--- src/rtl/microwave_pkg.sv ---
// Shared types and constants for the microwave control sequencer.
package microwave_pkg;

   typedef enum logic [1:0] {
      IDLE  = 2'd0,
      COOK  = 2'd1,
      PAUSE = 2'd2
   } state_t;

   localparam int unsigned MAX_DIGITS       = 3;
   localparam int unsigned TICK_DIV_DEFAULT = 100;

   // Returns the index of the single set bit, or 4'hF for zero/multi-hot input.
   function automatic logic [3:0] onehot_to_digit(input logic [9:0] oh);
      logic [3:0] d;
      d = 4'hF;
      if ($countones(oh) == 1) begin
         for (int k = 0; k < 10; k++) begin
            if (oh[k]) d = 4'(k);
         end
      end
      return d;
   endfunction

endpackage

--- src/rtl/mw_tick_gen.sv ---
// One-second prescaler: counts enabled cycles 0..TICK_DIV-1 and flags the last one.
module mw_tick_gen #(
   parameter int unsigned TICK_DIV = 100
) (
   input  logic clock,
   input  logic resetn,
   input  logic clr,
   input  logic en,
   output logic tick
);

   localparam int unsigned CW = (TICK_DIV > 1) ? $clog2(TICK_DIV) : 1;
   localparam logic [CW-1:0] LAST = CW'(TICK_DIV - 1);

   logic [CW-1:0] cnt_q;

   assign tick = en && (cnt_q == LAST);

   // With en low the count is held, which keeps a paused partial second.
   always_ff @(posedge clock) begin
      if (!resetn) begin
         cnt_q <= '0;
      end else if (clr) begin
         cnt_q <= '0;
      end else if (en) begin
         cnt_q <= (cnt_q == LAST) ? '0 : cnt_q + CW'(1);
      end
   end

endmodule

--- src/rtl/microwave_ctrl.sv ---
// Front-panel sequencer: key/button edge detect, IDLE/COOK/PAUSE control, 1 Hz enable.
module microwave_ctrl
   import microwave_pkg::*;
#(
   parameter int unsigned TICK_DIV = TICK_DIV_DEFAULT
) (
   input  logic       clock,
   input  logic       resetn,
   input  logic [9:0] keypad,
   input  logic       startn,
   input  logic       stopn,
   input  logic       clearn,
   input  logic       door_closed,
   input  logic       timer_zero,
   output logic       shift_en,
   output logic [3:0] shift_digit,
   output logic       count_en,
   output logic       timer_clr,
   output logic       mag_on,
   output logic       done
);

   localparam int unsigned DW = $clog2(MAX_DIGITS + 1);
   localparam logic [DW-1:0] DIGIT_MAX = DW'(MAX_DIGITS);

   state_t        state_q;
   logic [2:0]    btn_q, btn_prev_q;  // {start, stop, clear}, 1 = released
   logic [9:0]    key_q, key_prev_q;
   logic [DW-1:0] digit_cnt_q;

   logic start_evt, stop_evt, clear_evt, key_evt;
   logic start_ok;
   logic pre_clr, pre_en, tick;

   assign start_evt = btn_prev_q[2] & ~btn_q[2];
   assign stop_evt  = btn_prev_q[1] & ~btn_q[1];
   assign clear_evt = btn_prev_q[0] & ~btn_q[0];
   assign key_evt   = (key_prev_q == '0) && ($countones(key_q) == 1);

   assign start_ok = start_evt & door_closed & ~timer_zero;

   // The prescaler only advances on cycles where COOK is kept.
   assign pre_en  = (state_q == COOK) & door_closed & ~stop_evt & ~timer_zero & ~clear_evt;
   assign pre_clr = clear_evt | ((state_q == IDLE) & ~stop_evt & start_ok);

   mw_tick_gen #(
      .TICK_DIV (TICK_DIV)
   ) u_tick_gen (
      .clock  (clock),
      .resetn (resetn),
      .clr    (pre_clr),
      .en     (pre_en),
      .tick   (tick)
   );

   // Door gate is combinational so the magnetron drops the cycle the door opens.
   assign mag_on = (state_q == COOK) & door_closed;

   always_ff @(posedge clock) begin
      if (!resetn) begin
         state_q     <= IDLE;
         btn_q       <= '1;
         btn_prev_q  <= '1;
         key_q       <= '0;
         key_prev_q  <= '0;
         digit_cnt_q <= '0;
         shift_en    <= 1'b0;
         shift_digit <= '0;
         count_en    <= 1'b0;
         timer_clr   <= 1'b0;
         done        <= 1'b0;
      end else begin
         btn_q      <= {startn, stopn, clearn};
         btn_prev_q <= btn_q;
         key_q      <= keypad;
         key_prev_q <= key_q;
         shift_en   <= 1'b0;
         count_en   <= 1'b0;
         timer_clr  <= 1'b0;
         done       <= 1'b0;

         if (clear_evt) begin
            state_q     <= IDLE;
            timer_clr   <= 1'b1;
            digit_cnt_q <= '0;
         end else begin
            case (state_q)
               IDLE: begin
                  if (!stop_evt) begin
                     if (start_ok) begin
                        state_q <= COOK;
                     end else if (key_evt && (digit_cnt_q < DIGIT_MAX)) begin
                        shift_en    <= 1'b1;
                        shift_digit <= onehot_to_digit(key_q);
                        digit_cnt_q <= digit_cnt_q + DW'(1);
                     end
                  end
               end
               COOK: begin
                  if (!door_closed || stop_evt) begin
                     state_q <= PAUSE;
                  end else if (timer_zero) begin
                     state_q     <= IDLE;
                     done        <= 1'b1;
                     digit_cnt_q <= '0;
                  end else begin
                     count_en <= tick;
                  end
               end
               PAUSE: begin
                  if (stop_evt) begin
                     state_q     <= IDLE;
                     timer_clr   <= 1'b1;
                     digit_cnt_q <= '0;
                  end else if (start_ok) begin
                     state_q <= COOK;
                  end
               end
               default: state_q <= IDLE;
            endcase
         end
      end
   end

endmodule
--- config.mk ---
export PLATFORM = asap7
export DESIGN_NAME = microwave_ctrl
export DESIGN_NICKNAME = d
export VERILOG_FILES = /design/src/rtl/microwave_pkg.sv /design/src/rtl/mw_tick_gen.sv /design/src/rtl/microwave_ctrl.sv
export SDC_FILE = /design/constraint.sdc
export NUM_CORES = 1
export LEC_CHECK = 0
export BUFFER_PORTS_ARGS = -buffer_cell BUFx2_ASAP7_75t_R
export CELL_PAD_IN_SITES_DETAIL_PLACEMENT = 1
export CELL_PAD_IN_SITES_GLOBAL_PLACEMENT = 2
export CORE_MARGIN = 1.2
export CORE_UTILIZATION = 34
export CORNER = BC
export CTS_CLUSTER_DIAMETER = 25
export CTS_CLUSTER_SIZE = 10
export DETAILED_ROUTE_END_ITERATION = 10
export GPL_TIMING_DRIVEN = 0
export PLACE_DENSITY = 0.73
export SLEW_MARGIN = 15
export SYNTH_ARGS = -nofsm -noshare
export SYNTH_HDL_FRONTEND = slang
export SYNTH_SLANG_ARGS = --single-unit
--- constraint.sdc ---
# times in ps, capacitances in fF
create_clock -name clock -period 210 [get_ports clock]
set_clock_uncertainty 5 [all_clocks]
set_input_delay 10.5 -clock clock [delete_from_list [all_inputs] [get_ports clock]]
set_output_delay 10.5 -clock clock [all_outputs]
set_load 3 [all_outputs]
==> results of run 1 <==
## kinds of logic after synthesis
logic type                 Yosys count
and+or+nand+nor                     96
adders and majority gates            1
DFF                                 45
buffers and inverters               38
xor gates and xnor gates             9
AOI/OAI and AO/OA                   28
## state kept, by name, summed over array words and instances, names as in the netlist
register / count
digit_cnt_q: 2
shift_digit: 4
btn_prev_q: 3
timer_clr: 1
done: 1
state_q: 2
key_prev_q: 10
shift_en: 1
count_en: 1
u_tick_gen.cnt_q: 7
btn_q: 3
key_q: 10
## worst max-delay path: stages (launching register included)
cell and delay [ps]:
DFFHQNx1 42, BUFx6f 17, OR3x1 22, OR5x1 30
OR4x1 34, OR3x1 27, XOR2x2 25, AND2x2 14
## routing by layer
metal  vias to the layer above  wire (microns)  part of all wire  track usage
M1                         898               -                 -            -
M7                           -               0                 0            0
M2                        1135             229              0.40        0.111
M6                           0               0                 0            0
M3                          57             298              0.53        0.118
M5                           0              15             0.026       0.0170
M4                          15              23             0.041       0.0179
## how the worst max path moves through the flow
stage                          end
6_report       u_tick_gen.cnt_q[6]
5_1_grt        u_tick_gen.cnt_q[6]
4_1_cts        u_tick_gen.cnt_q[6]
3_5_place_dp   u_tick_gen.cnt_q[6]
3_3_place_gp   u_tick_gen.cnt_q[6]
2_1_floorplan  u_tick_gen.cnt_q[6]
## final cells by class
type                            count  area, sq um  share of cell area
Sequential cell                    45         13.2               0.332
Multi-Input combinational cell    134         14.6               0.367
Clock buffer                        8         1.31              0.0331
Tap cell                           66         1.92              0.0485
Timing Repair Buffer               85         6.69               0.169
Buffer                              8        0.729              0.0184
Inverter                           29         1.28              0.0324
## per-stage QoR
step	std cells	utilization	setup WS, ps	total power [mW]
detailed placement	307	0.401	-41.4	0.454
global route	375	0.485	-20.5	0.790
global placement	307	0.401	-41.1	0.454
finish	375	0.485	-14.1	0.769
floorplan	217	-	-29.3	0.437
CTS	373	0.479	-14.5	0.766
## what timing repair did
action / CTS / global route
gates resized for setup: 7 / 8
pin swaps: 9 / 10
setup buffers: 15 / 3
hold endpoints to repair: 18 / 0
hold buffers: 43 / 0
setup endpoints to repair: 10 / 9
## layout by cell type, fill, tap and decap left out, types with 4 or more instances in the layout
cell / instances
BUFx2: 79
AND3x1: 14
INVx1: 28
AO21x1: 5
OA21x2: 4
NAND2x1: 15
NOR2x1: 9
AND2x2: 24
AND4x1: 9
OA211x2: 6
OR2x2: 7
BUFx6f: 6
DFFHQNx1: 42
BUFx3: 14
## power by group through the flow
stage,sequential (mW),combinational [mW],clock (mW)
global placement,0.350,0.103,0
global route,0.338,0.161,0.291
floorplan,0.349,0.0877,0
CTS,0.338,0.147,0.282
finish,0.338,0.153,0.278
detailed placement,0.350,0.104,0
==> flow_metrics.env, run 1 <==
export IMPL_status="complete, but fails checks"
export IMPL_failed_checks="negative setup slack"
export IMPL_post_synth_cell_area_avg_sq_um=0.134
export IMPL_required_ps=239
export IMPL_cts_tree="built"
export IMPL_dieArea_sq_um=135
export IMPL_final_hold_viol_count=0
export IMPL_viasPerCell=5.61
export IMPL_pwr_share_clk=0.361
export IMPL_drt_iter0_drc=50
export IMPL_post_synth_top_area_cell="DFFHQNx1"
export IMPL_initial_core_util=0.354
export IMPL_antenna_cells=0
export IMPL_synth_cells=217
export IMPL_hold_depth=4
export IMPL_synth_area_leaders="DFFHQNx1 (45%), AND2x2 (7.9%), AND3x1 (4.5%)"
export IMPL_routed_wl_microns=567
export IMPL_timing_rr_end="u_tick_gen.cnt_q[6]"
export IMPL_fin_ws_ps=-14.1
export IMPL_clkTransAtPathRegs_ps=31
export IMPL_core_sq_um=81.8
export IMPL_p_comb_frac=0.200
export IMPL_worst_pin_slew_ps=44.0
export IMPL_rsz0062_at_grt="yes"
export IMPL_p_switching_mw=0.184
export IMPL_relSlewSlack=0.862
export IMPL_synth_compound_area_share=0.111
export IMPL_sw_frac_of_total=0.240
export IMPL_ant_nets=0
export IMPL_syn_area_sq_um=29.0
export IMPL_synthSimpleGateAreaFrac=0.306
export IMPL_placed_area_sq_um=32.8
export IMPL_r2r_slack_ps=-14
export IMPL_first_global_vias=2168
export IMPL_min_path_type="input pin to flip-flop"
export IMPL_path_class="flip-flop to flip-flop"
export IMPL_pwr_share_seq=0.439
export IMPL_fin_hold_ws_ps=6.95
export IMPL_synthAdderAreaFrac=0.00453
export IMPL_synth_common_cells="DFFHQNx1 (45), INVx1 (28), AND2x2 (26), AND3x1 (15), NAND2x1 (15)"
export IMPL_gr_total_overflow=0
export IMPL_drc=0
export IMPL_drive_gt1_frac=0.528
export IMPL_ys_ff_latch=45
export IMPL_min_from="door_closed"
export IMPL_rows=33
export IMPL_htreeDepth=2
export IMPL_stdcell_area_sq_um=39.7
export IMPL_die_w_microns=11.6
export IMPL_die_h_microns=11.6
export IMPL_async_flop_share=0
export IMPL_drt_first_pass_iters=3
export IMPL_clockRootBuffer="BUFx2"
export IMPL_place_hpwl_microns=381
export IMPL_synth_comb_area_leader="simple AND/OR/NAND/NOR gates"
export IMPL_ys_types=32
export IMPL_total_leakage_power_nw=26.4
export IMPL_numPortBuffers=24
export IMPL_finalMaxSlewViolations=0
export IMPL_syn2layout_area_growth_pct=36.9
export IMPL_seq_area_frac_synth=0.453
export IMPL_numCtsBuffers=5
export IMPL_yosys_warnings=1
export IMPL_worstSkewPairLatency_ps=42
export IMPL_synth_top_area_share=0.453
export IMPL_hold_end="state_q[1]"
export IMPL_min_period_ps=224
export IMPL_synth_nets=234
export IMPL_fin_crit_sh=1.07
export IMPL_synth_most_common_cell="DFFHQNx1"
export IMPL_worst_ep_arrival_time_ps=253
export IMPL_critPathLaunch="state_q[0]"
export IMPL_wire_per_inst_microns=1.51
export IMPL_p_int_mw=0.585
export IMPL_num_vias=2105
export IMPL_fmax_mhz=4460
export IMPL_worst_setup_path_start_kind="flip-flop"
export IMPL_maxCapViolCount=0
export IMPL_finalSetupViolations=8
export IMPL_cts_buffer_depth=2
export IMPL_grt_first_pass_wirelength_microns=966
export IMPL_powerDensity_nw_per_um2=19400
export IMPL_ios=26
export IMPL_place_congestion=0.516
export IMPL_grt_usage=0.0545
export IMPL_num_fill_cells=564
export IMPL_cp_end_kind="flip-flop"
export IMPL_fin_nets=325
export IMPL_worstReg2RegStart="state_q[0]"
export IMPL_crit_fanout=8
export IMPL_synthXorXnorAreaFrac=0.0518
export IMPL_reg2reg_depth=7
export IMPL_irDropWorstVdd_mv=5.01
export IMPL_ys_flop_type="DFFHQNx1"
export IMPL_grt_max_degree=15
export IMPL_clkSinkCount=45
export IMPL_fin_tns_setup_ps=-62.9
(Power assumes the default switching activity.)
==> run 2: changes to the inputs <==
- ABC_AREA: not set -> 1
- CORE_UTILIZATION: 34 -> 35
- PLACE_DENSITY: 0.73 -> 0.75
==> run 2 against run 1 <==
The run still ends with negative setup slack unresolved. Synthesized cell count grew 18%. Final cell count is 11% higher. Combinational power shrank 6%. Clock power down 35%. Sequential power about the same. Critical path depth increased by 3. Design area rose by 5.3%.
==> flow_metrics.env, run 2 <==
export IMPL_synth_area_leaders="DFFHQNx1 (40%), NOR2x1 (7.5%), NAND2x1 (6.5%)"
export IMPL_required_ps=236
export IMPL_numCtsBuffers=5
export IMPL_antenna_cells=0
export IMPL_finish_utilization=0.462
export IMPL_gr_total_overflow=0
export IMPL_ios=26
export IMPL_drt_iter0_drc=35
export IMPL_stdcell_area_sq_um=41.8
export IMPL_drc=0
export IMPL_num_vias=2155
export IMPL_failed_checks="negative setup slack"
export IMPL_routed_wl_microns=554
export IMPL_die_w_microns=12.0
export IMPL_wl_m4_microns=30
export IMPL_cts_tree="built"
export IMPL_wl_m2_microns=236
export IMPL_seq_area_frac_synth=0.404
export IMPL_finalPower_mw=0.663
export IMPL_synth_common_cells="DFFHQNx1 (45), INVx1 (41), NOR2x1 (28), NAND2x1 (24), AND2x2 (23)"
export IMPL_numPortBuffers=24
export IMPL_clkTransAtPathRegs_ps=31
export IMPL_drive_gt1_frac=0.442
export IMPL_slowest_stage="DFFHQNx2"
export IMPL_grt_first_pass_wirelength_microns=965
export IMPL_finalMaxSlewViolations=0
export IMPL_r2r_slack_ps=-22
export IMPL_finalSetupViolations=7
export IMPL_worstSkewPairLatency_ps=42
export IMPL_async_flop_share=0
export IMPL_clockRootBuffer="BUFx2"
export IMPL_core_sq_um=90.3
export IMPL_seq_area_sq_um=13.1
export IMPL_first_global_vias=2239
export IMPL_die_h_microns=12.0
export IMPL_fin_tns_setup_ps=-138
export IMPL_post_synth_top_area_cell="DFFHQNx1"
export IMPL_initial_core_util=0.359
export IMPL_worst_path_most_repeated_cell="OAI21x1"
export IMPL_place_hpwl_microns=407
export IMPL_synth_most_common_cell="DFFHQNx1"
export IMPL_min_period_ps=232
export IMPL_irDropWorstVdd_mv=4.07
export IMPL_fin_crit_sh=1.11
export IMPL_drt_first_pass_iters=3
export IMPL_yosys_warnings=1
export IMPL_status="complete, but fails checks"
export IMPL_synth_nets=274
export IMPL_top_regs="key_prev_q x10, key_q x10, u_tick_gen.cnt_q x7"
export IMPL_placed_area_sq_um=36.3
export IMPL_critPathMaxStageDelay_ps=58
export IMPL_place_congestion=0.507
export IMPL_worstPathCellList="XNOR2x1 -> NAND2x1 -> AOI21x1 -> OAI21x1 -> XOR2x2 -> NOR2x2 -> AND3x1 -> BUFx6f -> NAND2x2 -> OAI21x1"
export IMPL_htreeDepth=2
export IMPL_worst_ep_arrival_time_ps=258
export IMPL_ant_nets=0
export IMPL_rows=35
export IMPL_viasPerCell=5.18
export IMPL_fin_ws_ps=-22.1
export IMPL_path_class="flip-flop to flip-flop"
export IMPL_worst_setup_path_start_kind="flip-flop"
export IMPL_synthXorXnorAreaFrac=0.0359
export IMPL_grt_max_degree=15
export IMPL_final_hold_viol_count=0
export IMPL_rsz0062_at_grt="yes"
export IMPL_ys_flop_type="DFFHQNx1"
export IMPL_cp_end_kind="flip-flop"
export IMPL_final_common_cell="BUFx2"
export IMPL_grt_usage=0.0499
export IMPL_synth_top_area_share=0.404
export IMPL_wire_per_inst_microns=1.33
export IMPL_synth_compound_area_share=0.123
export IMPL_ys_ff_latch=45
export IMPL_relSlewSlack=0.862
export IMPL_worst_pin_slew_ps=44.2
export IMPL_total_leakage_power_nw=27.0
export IMPL_fmax_mhz=4310
export IMPL_multi_input_area_sq_um=16.7
export IMPL_ys_types=30
export IMPL_maxCapViolCount=0
export IMPL_synthAdderAreaFrac=0
export IMPL_fin_nets=362
export IMPL_syn2layout_area_growth_pct=28.7
export IMPL_post_synth_cell_area_avg_sq_um=0.126
export IMPL_cts_buffer_depth=2
export IMPL_m3_length_microns=275
export IMPL_dp_slack_ps=-23.2
export IMPL_num_fill_cells=667
export IMPL_synthSimpleGateAreaFrac=0.343
export IMPL_layout_common_cells="BUFx2 (78), DFFHQNx1 (44), INVx1 (40), NOR2x1 (26)"
export IMPL_min_path_type="input pin to flip-flop"
export IMPL_synth_cells=257
export IMPL_powerDensity_nw_per_um2=15900
export IMPL_dieArea_sq_um=145
export IMPL_syn_area_sq_um=32.5
export IMPL_crit_fanout=6
export IMPL_clkSinkCount=45
export IMPL_synth_comb_area_leader="simple AND/OR/NAND/NOR gates"
==> run 2: cell count changes in the layout (fill, tap and decap cells not counted), moves of 4 or more <==
cell,delta
AOI21x1,+8
INVx1,+12
INVx3,+4
NAND2x1,+8
NAND2x2,+7
NOR2x1,+17
OA211x2,-4
OAI21x1,+8
==> run 2: where the power goes <==
group	switching, mW	leakage, nW	internal (mW)
combinational	0.0725	19.3	0.0720
clock	0.110	0.544	0.0705
sequential	0.00799	7.20	0.330
==> run 2: what timing repair did <==
item	in CTS	in global routing
resized for setup	2	4
hold buffers	44	1
pin swaps	3	4
setup buffers	7	5
endpoints found under the hold margin	21	1
setup endpoints to repair	9	9
==> run 2: worst paths after layout <==
kind | startpoint | to | cells after the start
hold / removal | resetn | btn_prev_q[0] | 4
setup reg to reg | key_q[1] | shift_digit[1] | 10
hold reg to reg | btn_q[0] | btn_prev_q[0] | 1
setup / recovery | key_q[1] | shift_digit[1] | 10
==> run 2: kinds of logic after synthesis <==
family | count (synthesis)
compound gates | 36
simple gates | 115
buf+inv | 54
xor+xnor | 7
flops | 45
==> run 2: metrics by stage <==
stage,hold slack (ps),cells
floorplan,6.17,257
global placement,19.3,351
detailed placement,19.4,351
CTS,0.215,410
global route,0.879,416
finish,2.02,416
==> run 2: cell type report <==
class / count / share of cell area
sequential: 45 / 0.315
tap: 70 / 0.0489
clock inverter: 2 / 0.00349
inverter: 45 / 0.0496
buffer: 9 / 0.0237
clock buffer: 6 / 0.0143
multi-input combinational: 158 / 0.400
timing repair buffer: 81 / 0.146
==> run 2: critical path: cells and delay by family, from the launching register on <==
| family | cells | cell delay (ps) |
|---|---|---|
| buffers and inverters | 1 | 17 |
| AOI/OAI and AO/OA | 3 | 33 |
| DFF | 1 | 58 |
| and+or+nand+nor | 4 | 52 |
| xor gates and xnor gates | 2 | 53 |
==> run 2: metal layers <==
metal,track usage,part of all wire
M5,0.0142,0.022
M6,0,0
M3,0.105,0.50
M7,0,0
M4,0.0157,0.054
M2,0.107,0.43
==> run 3: changes to the inputs <==
--- a/config.mk
+++ b/config.mk
@@ -18,3 +18,3 @@
 export GPL_TIMING_DRIVEN = 0
-export PLACE_DENSITY = 0.75
+export PLACE_DENSITY_LB_ADDON = 0.1
 export SLEW_MARGIN = 15
==> constraint.sdc (replaced) <==
# times in ps, capacitances in fF
create_clock -name clock -period 210 [get_ports clock]
set_clock_uncertainty 5 [all_clocks]
set_input_delay 31.5 -clock clock [delete_from_list [all_inputs] [get_ports clock]]
set_output_delay 31.5 -clock clock [all_outputs]
set_load 3 [all_outputs]
==> run 3 against run 2 <==
The flow still finishes with violations (negative setup slack). Utilization is 1.9 points lower. Combinational power is 6% lower. Sequential share of layout area is 1.4 points higher. Global-route usage is 0.46 points lower. Die area stayed put. Register-to-register slack better by 5 ps. Critical path type unchanged. Largest cell class unchanged. Largest power group unchanged.
==> flow_metrics.env, run 3 (synthesized netlist as in run 2, its figures left out) <==
export IMPL_cts_buffer_depth=2
export IMPL_drive_gt1_frac=0.401
export IMPL_irDropWorstVdd_mv=3.20
export IMPL_dp_slack_ps=-22.1
export IMPL_fin_hold_ws_ps=6.44
export IMPL_post_place_cells=351
export IMPL_p_comb_frac=0.217
export IMPL_grt_usage=0.0453
export IMPL_final_common_cell="BUFx2"
export IMPL_required_ps=235
export IMPL_powerDensity_nw_per_um2=15600
export IMPL_gr_total_overflow=0
export IMPL_pwr_share_seq=0.540
export IMPL_clkSinkCount=45
export IMPL_antenna_cells=0
export IMPL_grt_busiest_layer="M2"
export IMPL_finalPower_mw=0.625
export IMPL_die_h_microns=12.0
export IMPL_wire_per_inst_microns=1.33
export IMPL_top_regs="key_prev_q x10, key_q x10, u_tick_gen.cnt_q x7"
export IMPL_min_period_ps=228
export IMPL_worst_setup_path_start_kind="flip-flop"
export IMPL_first_global_vias=1981
export IMPL_ant_nets=0
export IMPL_stdcell_count=392
export IMPL_ios=26
export IMPL_viasPerCell=5.07
export IMPL_rows=35
export IMPL_rsz0062_at_grt="yes"
export IMPL_cts_tree="built"
export IMPL_maxCapViolCount=0
export IMPL_sw_frac_of_total=0.286
export IMPL_min_from="keypad[0]"
export IMPL_place_hpwl_microns=417
export IMPL_finalSetupViolations=7
export IMPL_worstSkewPairLatency_ps=40
export IMPL_final_hold_viol_count=0
export IMPL_finalMaxSlewViolations=0
export IMPL_drc=0
export IMPL_drt_first_pass_iters=2
export IMPL_place_congestion=0.513
export IMPL_p_int_mw=0.446
export IMPL_clockRootBuffer="BUFx2"
export IMPL_numPortBuffers=24
export IMPL_fin_crit_sh=1.08
export IMPL_failed_checks="negative setup slack"
export IMPL_htreeDepth=2
export IMPL_worst_pin_slew_ps=43.5
export IMPL_grt_first_pass_wirelength_microns=870
export IMPL_r2r_slack_ps=-18
export IMPL_routed_wl_microns=523
export IMPL_worstReg2RegStart="key_q[1]"
export IMPL_fin_tns_setup_ps=-105
export IMPL_critPathLaunch="key_q[1]"
export IMPL_path_class="flip-flop to flip-flop"
export IMPL_pwr_share_clk=0.242
export IMPL_clkTransAtPathRegs_ps=29
export IMPL_fin_ws_ps=-17.6
export IMPL_use_m3=0.0851
export IMPL_layout_common_cells="BUFx2 (50), DFFHQNx1 (44), INVx1 (41), NOR2x1 (26), AND2x2 (23)"
export IMPL_num_vias=1989
export IMPL_grt_max_degree=13
export IMPL_drt_iter0_drc=37
export IMPL_cp_end_kind="flip-flop"
export IMPL_total_leakage_power_nw=26.3
export IMPL_status="complete, but fails checks"
export IMPL_initial_core_util=0.359
export IMPL_core_sq_um=90.3
export IMPL_p_switching_mw=0.179
export IMPL_crit_fanout=5
export IMPL_fin_nets=338
export IMPL_die_w_microns=12.0
export IMPL_min_path_type="input pin to flip-flop"
export IMPL_relSlewSlack=0.864
export IMPL_grtUsagem2=0.104
export IMPL_dieArea_sq_um=145
export IMPL_fmax_mhz=4390
export IMPL_worst_ep_arrival_time_ps=252
export IMPL_global_route_usage_m4=0.0178
export IMPL_syn2layout_area_growth_pct=23.3
export IMPL_numCtsBuffers=5
## run 3: cell count changes in the layout (fill, tap and decap cells not counted)
cell and delta:
BUFx2 -28, NAND2x2 +1, BUFx6f +1, INVx1 +1
BUFx4f -1, INVx2 -1, BUFx3 +7, BUFx12 -1
NAND2x1 -1, INVx3 -2
## run 3: routing by layer
metal	wire length [microns]	up-vias
M7	0	-
M6	0	0
M5	15	0
M4	29	15
M3	237	42
M2	240	1009
M1	-	923
## run 3: worst max-delay path, stage by stage (launching register included)
cell	delay, ps
DFFHQNx2	56
XNOR2x1	28
NAND2x2	11
AOI21x1	14
OAI21x1	15
XOR2x2	25
NOR2x2	11
AND3x1	21
BUFx6f	17
NAND2x2	7
OAI21x1	5
## run 3: area by class of cell
class                           instances  area [sq um]
Sequential cell                        45          13.1
Timing Repair Buffer                   57          4.43
Clock buffer                            8         0.583
Buffer                                  9          1.02
Inverter                               45          2.06
Tap cell                               70          2.04
Fill cell                             626          50.3
Multi-Input combinational cell        158          16.8
## run 3: what timing repair did
item / 4_1_cts / 5_1_grt
endpoints found under the hold margin: 14 / 0
pin swaps: 3 / 5
gates cloned: 0 / 0
hold buffers: 14 / 0
resized for setup: 3 / 4
endpoints found under the setup margin: 10 / 10
setup buffers: 8 / 11
## run 3: power groups by stage
stage	combinational, mW	clock, mW	sequential, mW
floorplan	0.103	0	0.350
global placement	0.119	0	0.351
detailed placement	0.119	0	0.351
CTS	0.132	0.154	0.338
global route	0.143	0.163	0.339
finish	0.136	0.152	0.338
## run 3: path summary, 6_finish.rpt
path / depth (start not counted) / endpoint
worst min-delay path: 3 / key_q[0]
worst max-delay path: 10 / shift_digit[1]
worst min register to register: 1 / btn_prev_q[0]
worst max register to register: 10 / shift_digit[1]
## run 3: stage by stage
step           utilization  instance area, sq um
2_1_floorplan            -                  32.5
3_3_place_gp         0.402                  36.3
3_5_place_dp         0.402                  36.3
4_1_cts              0.430                  38.8
5_1_grt              0.443                  40.0
6_report             0.443                  40.0
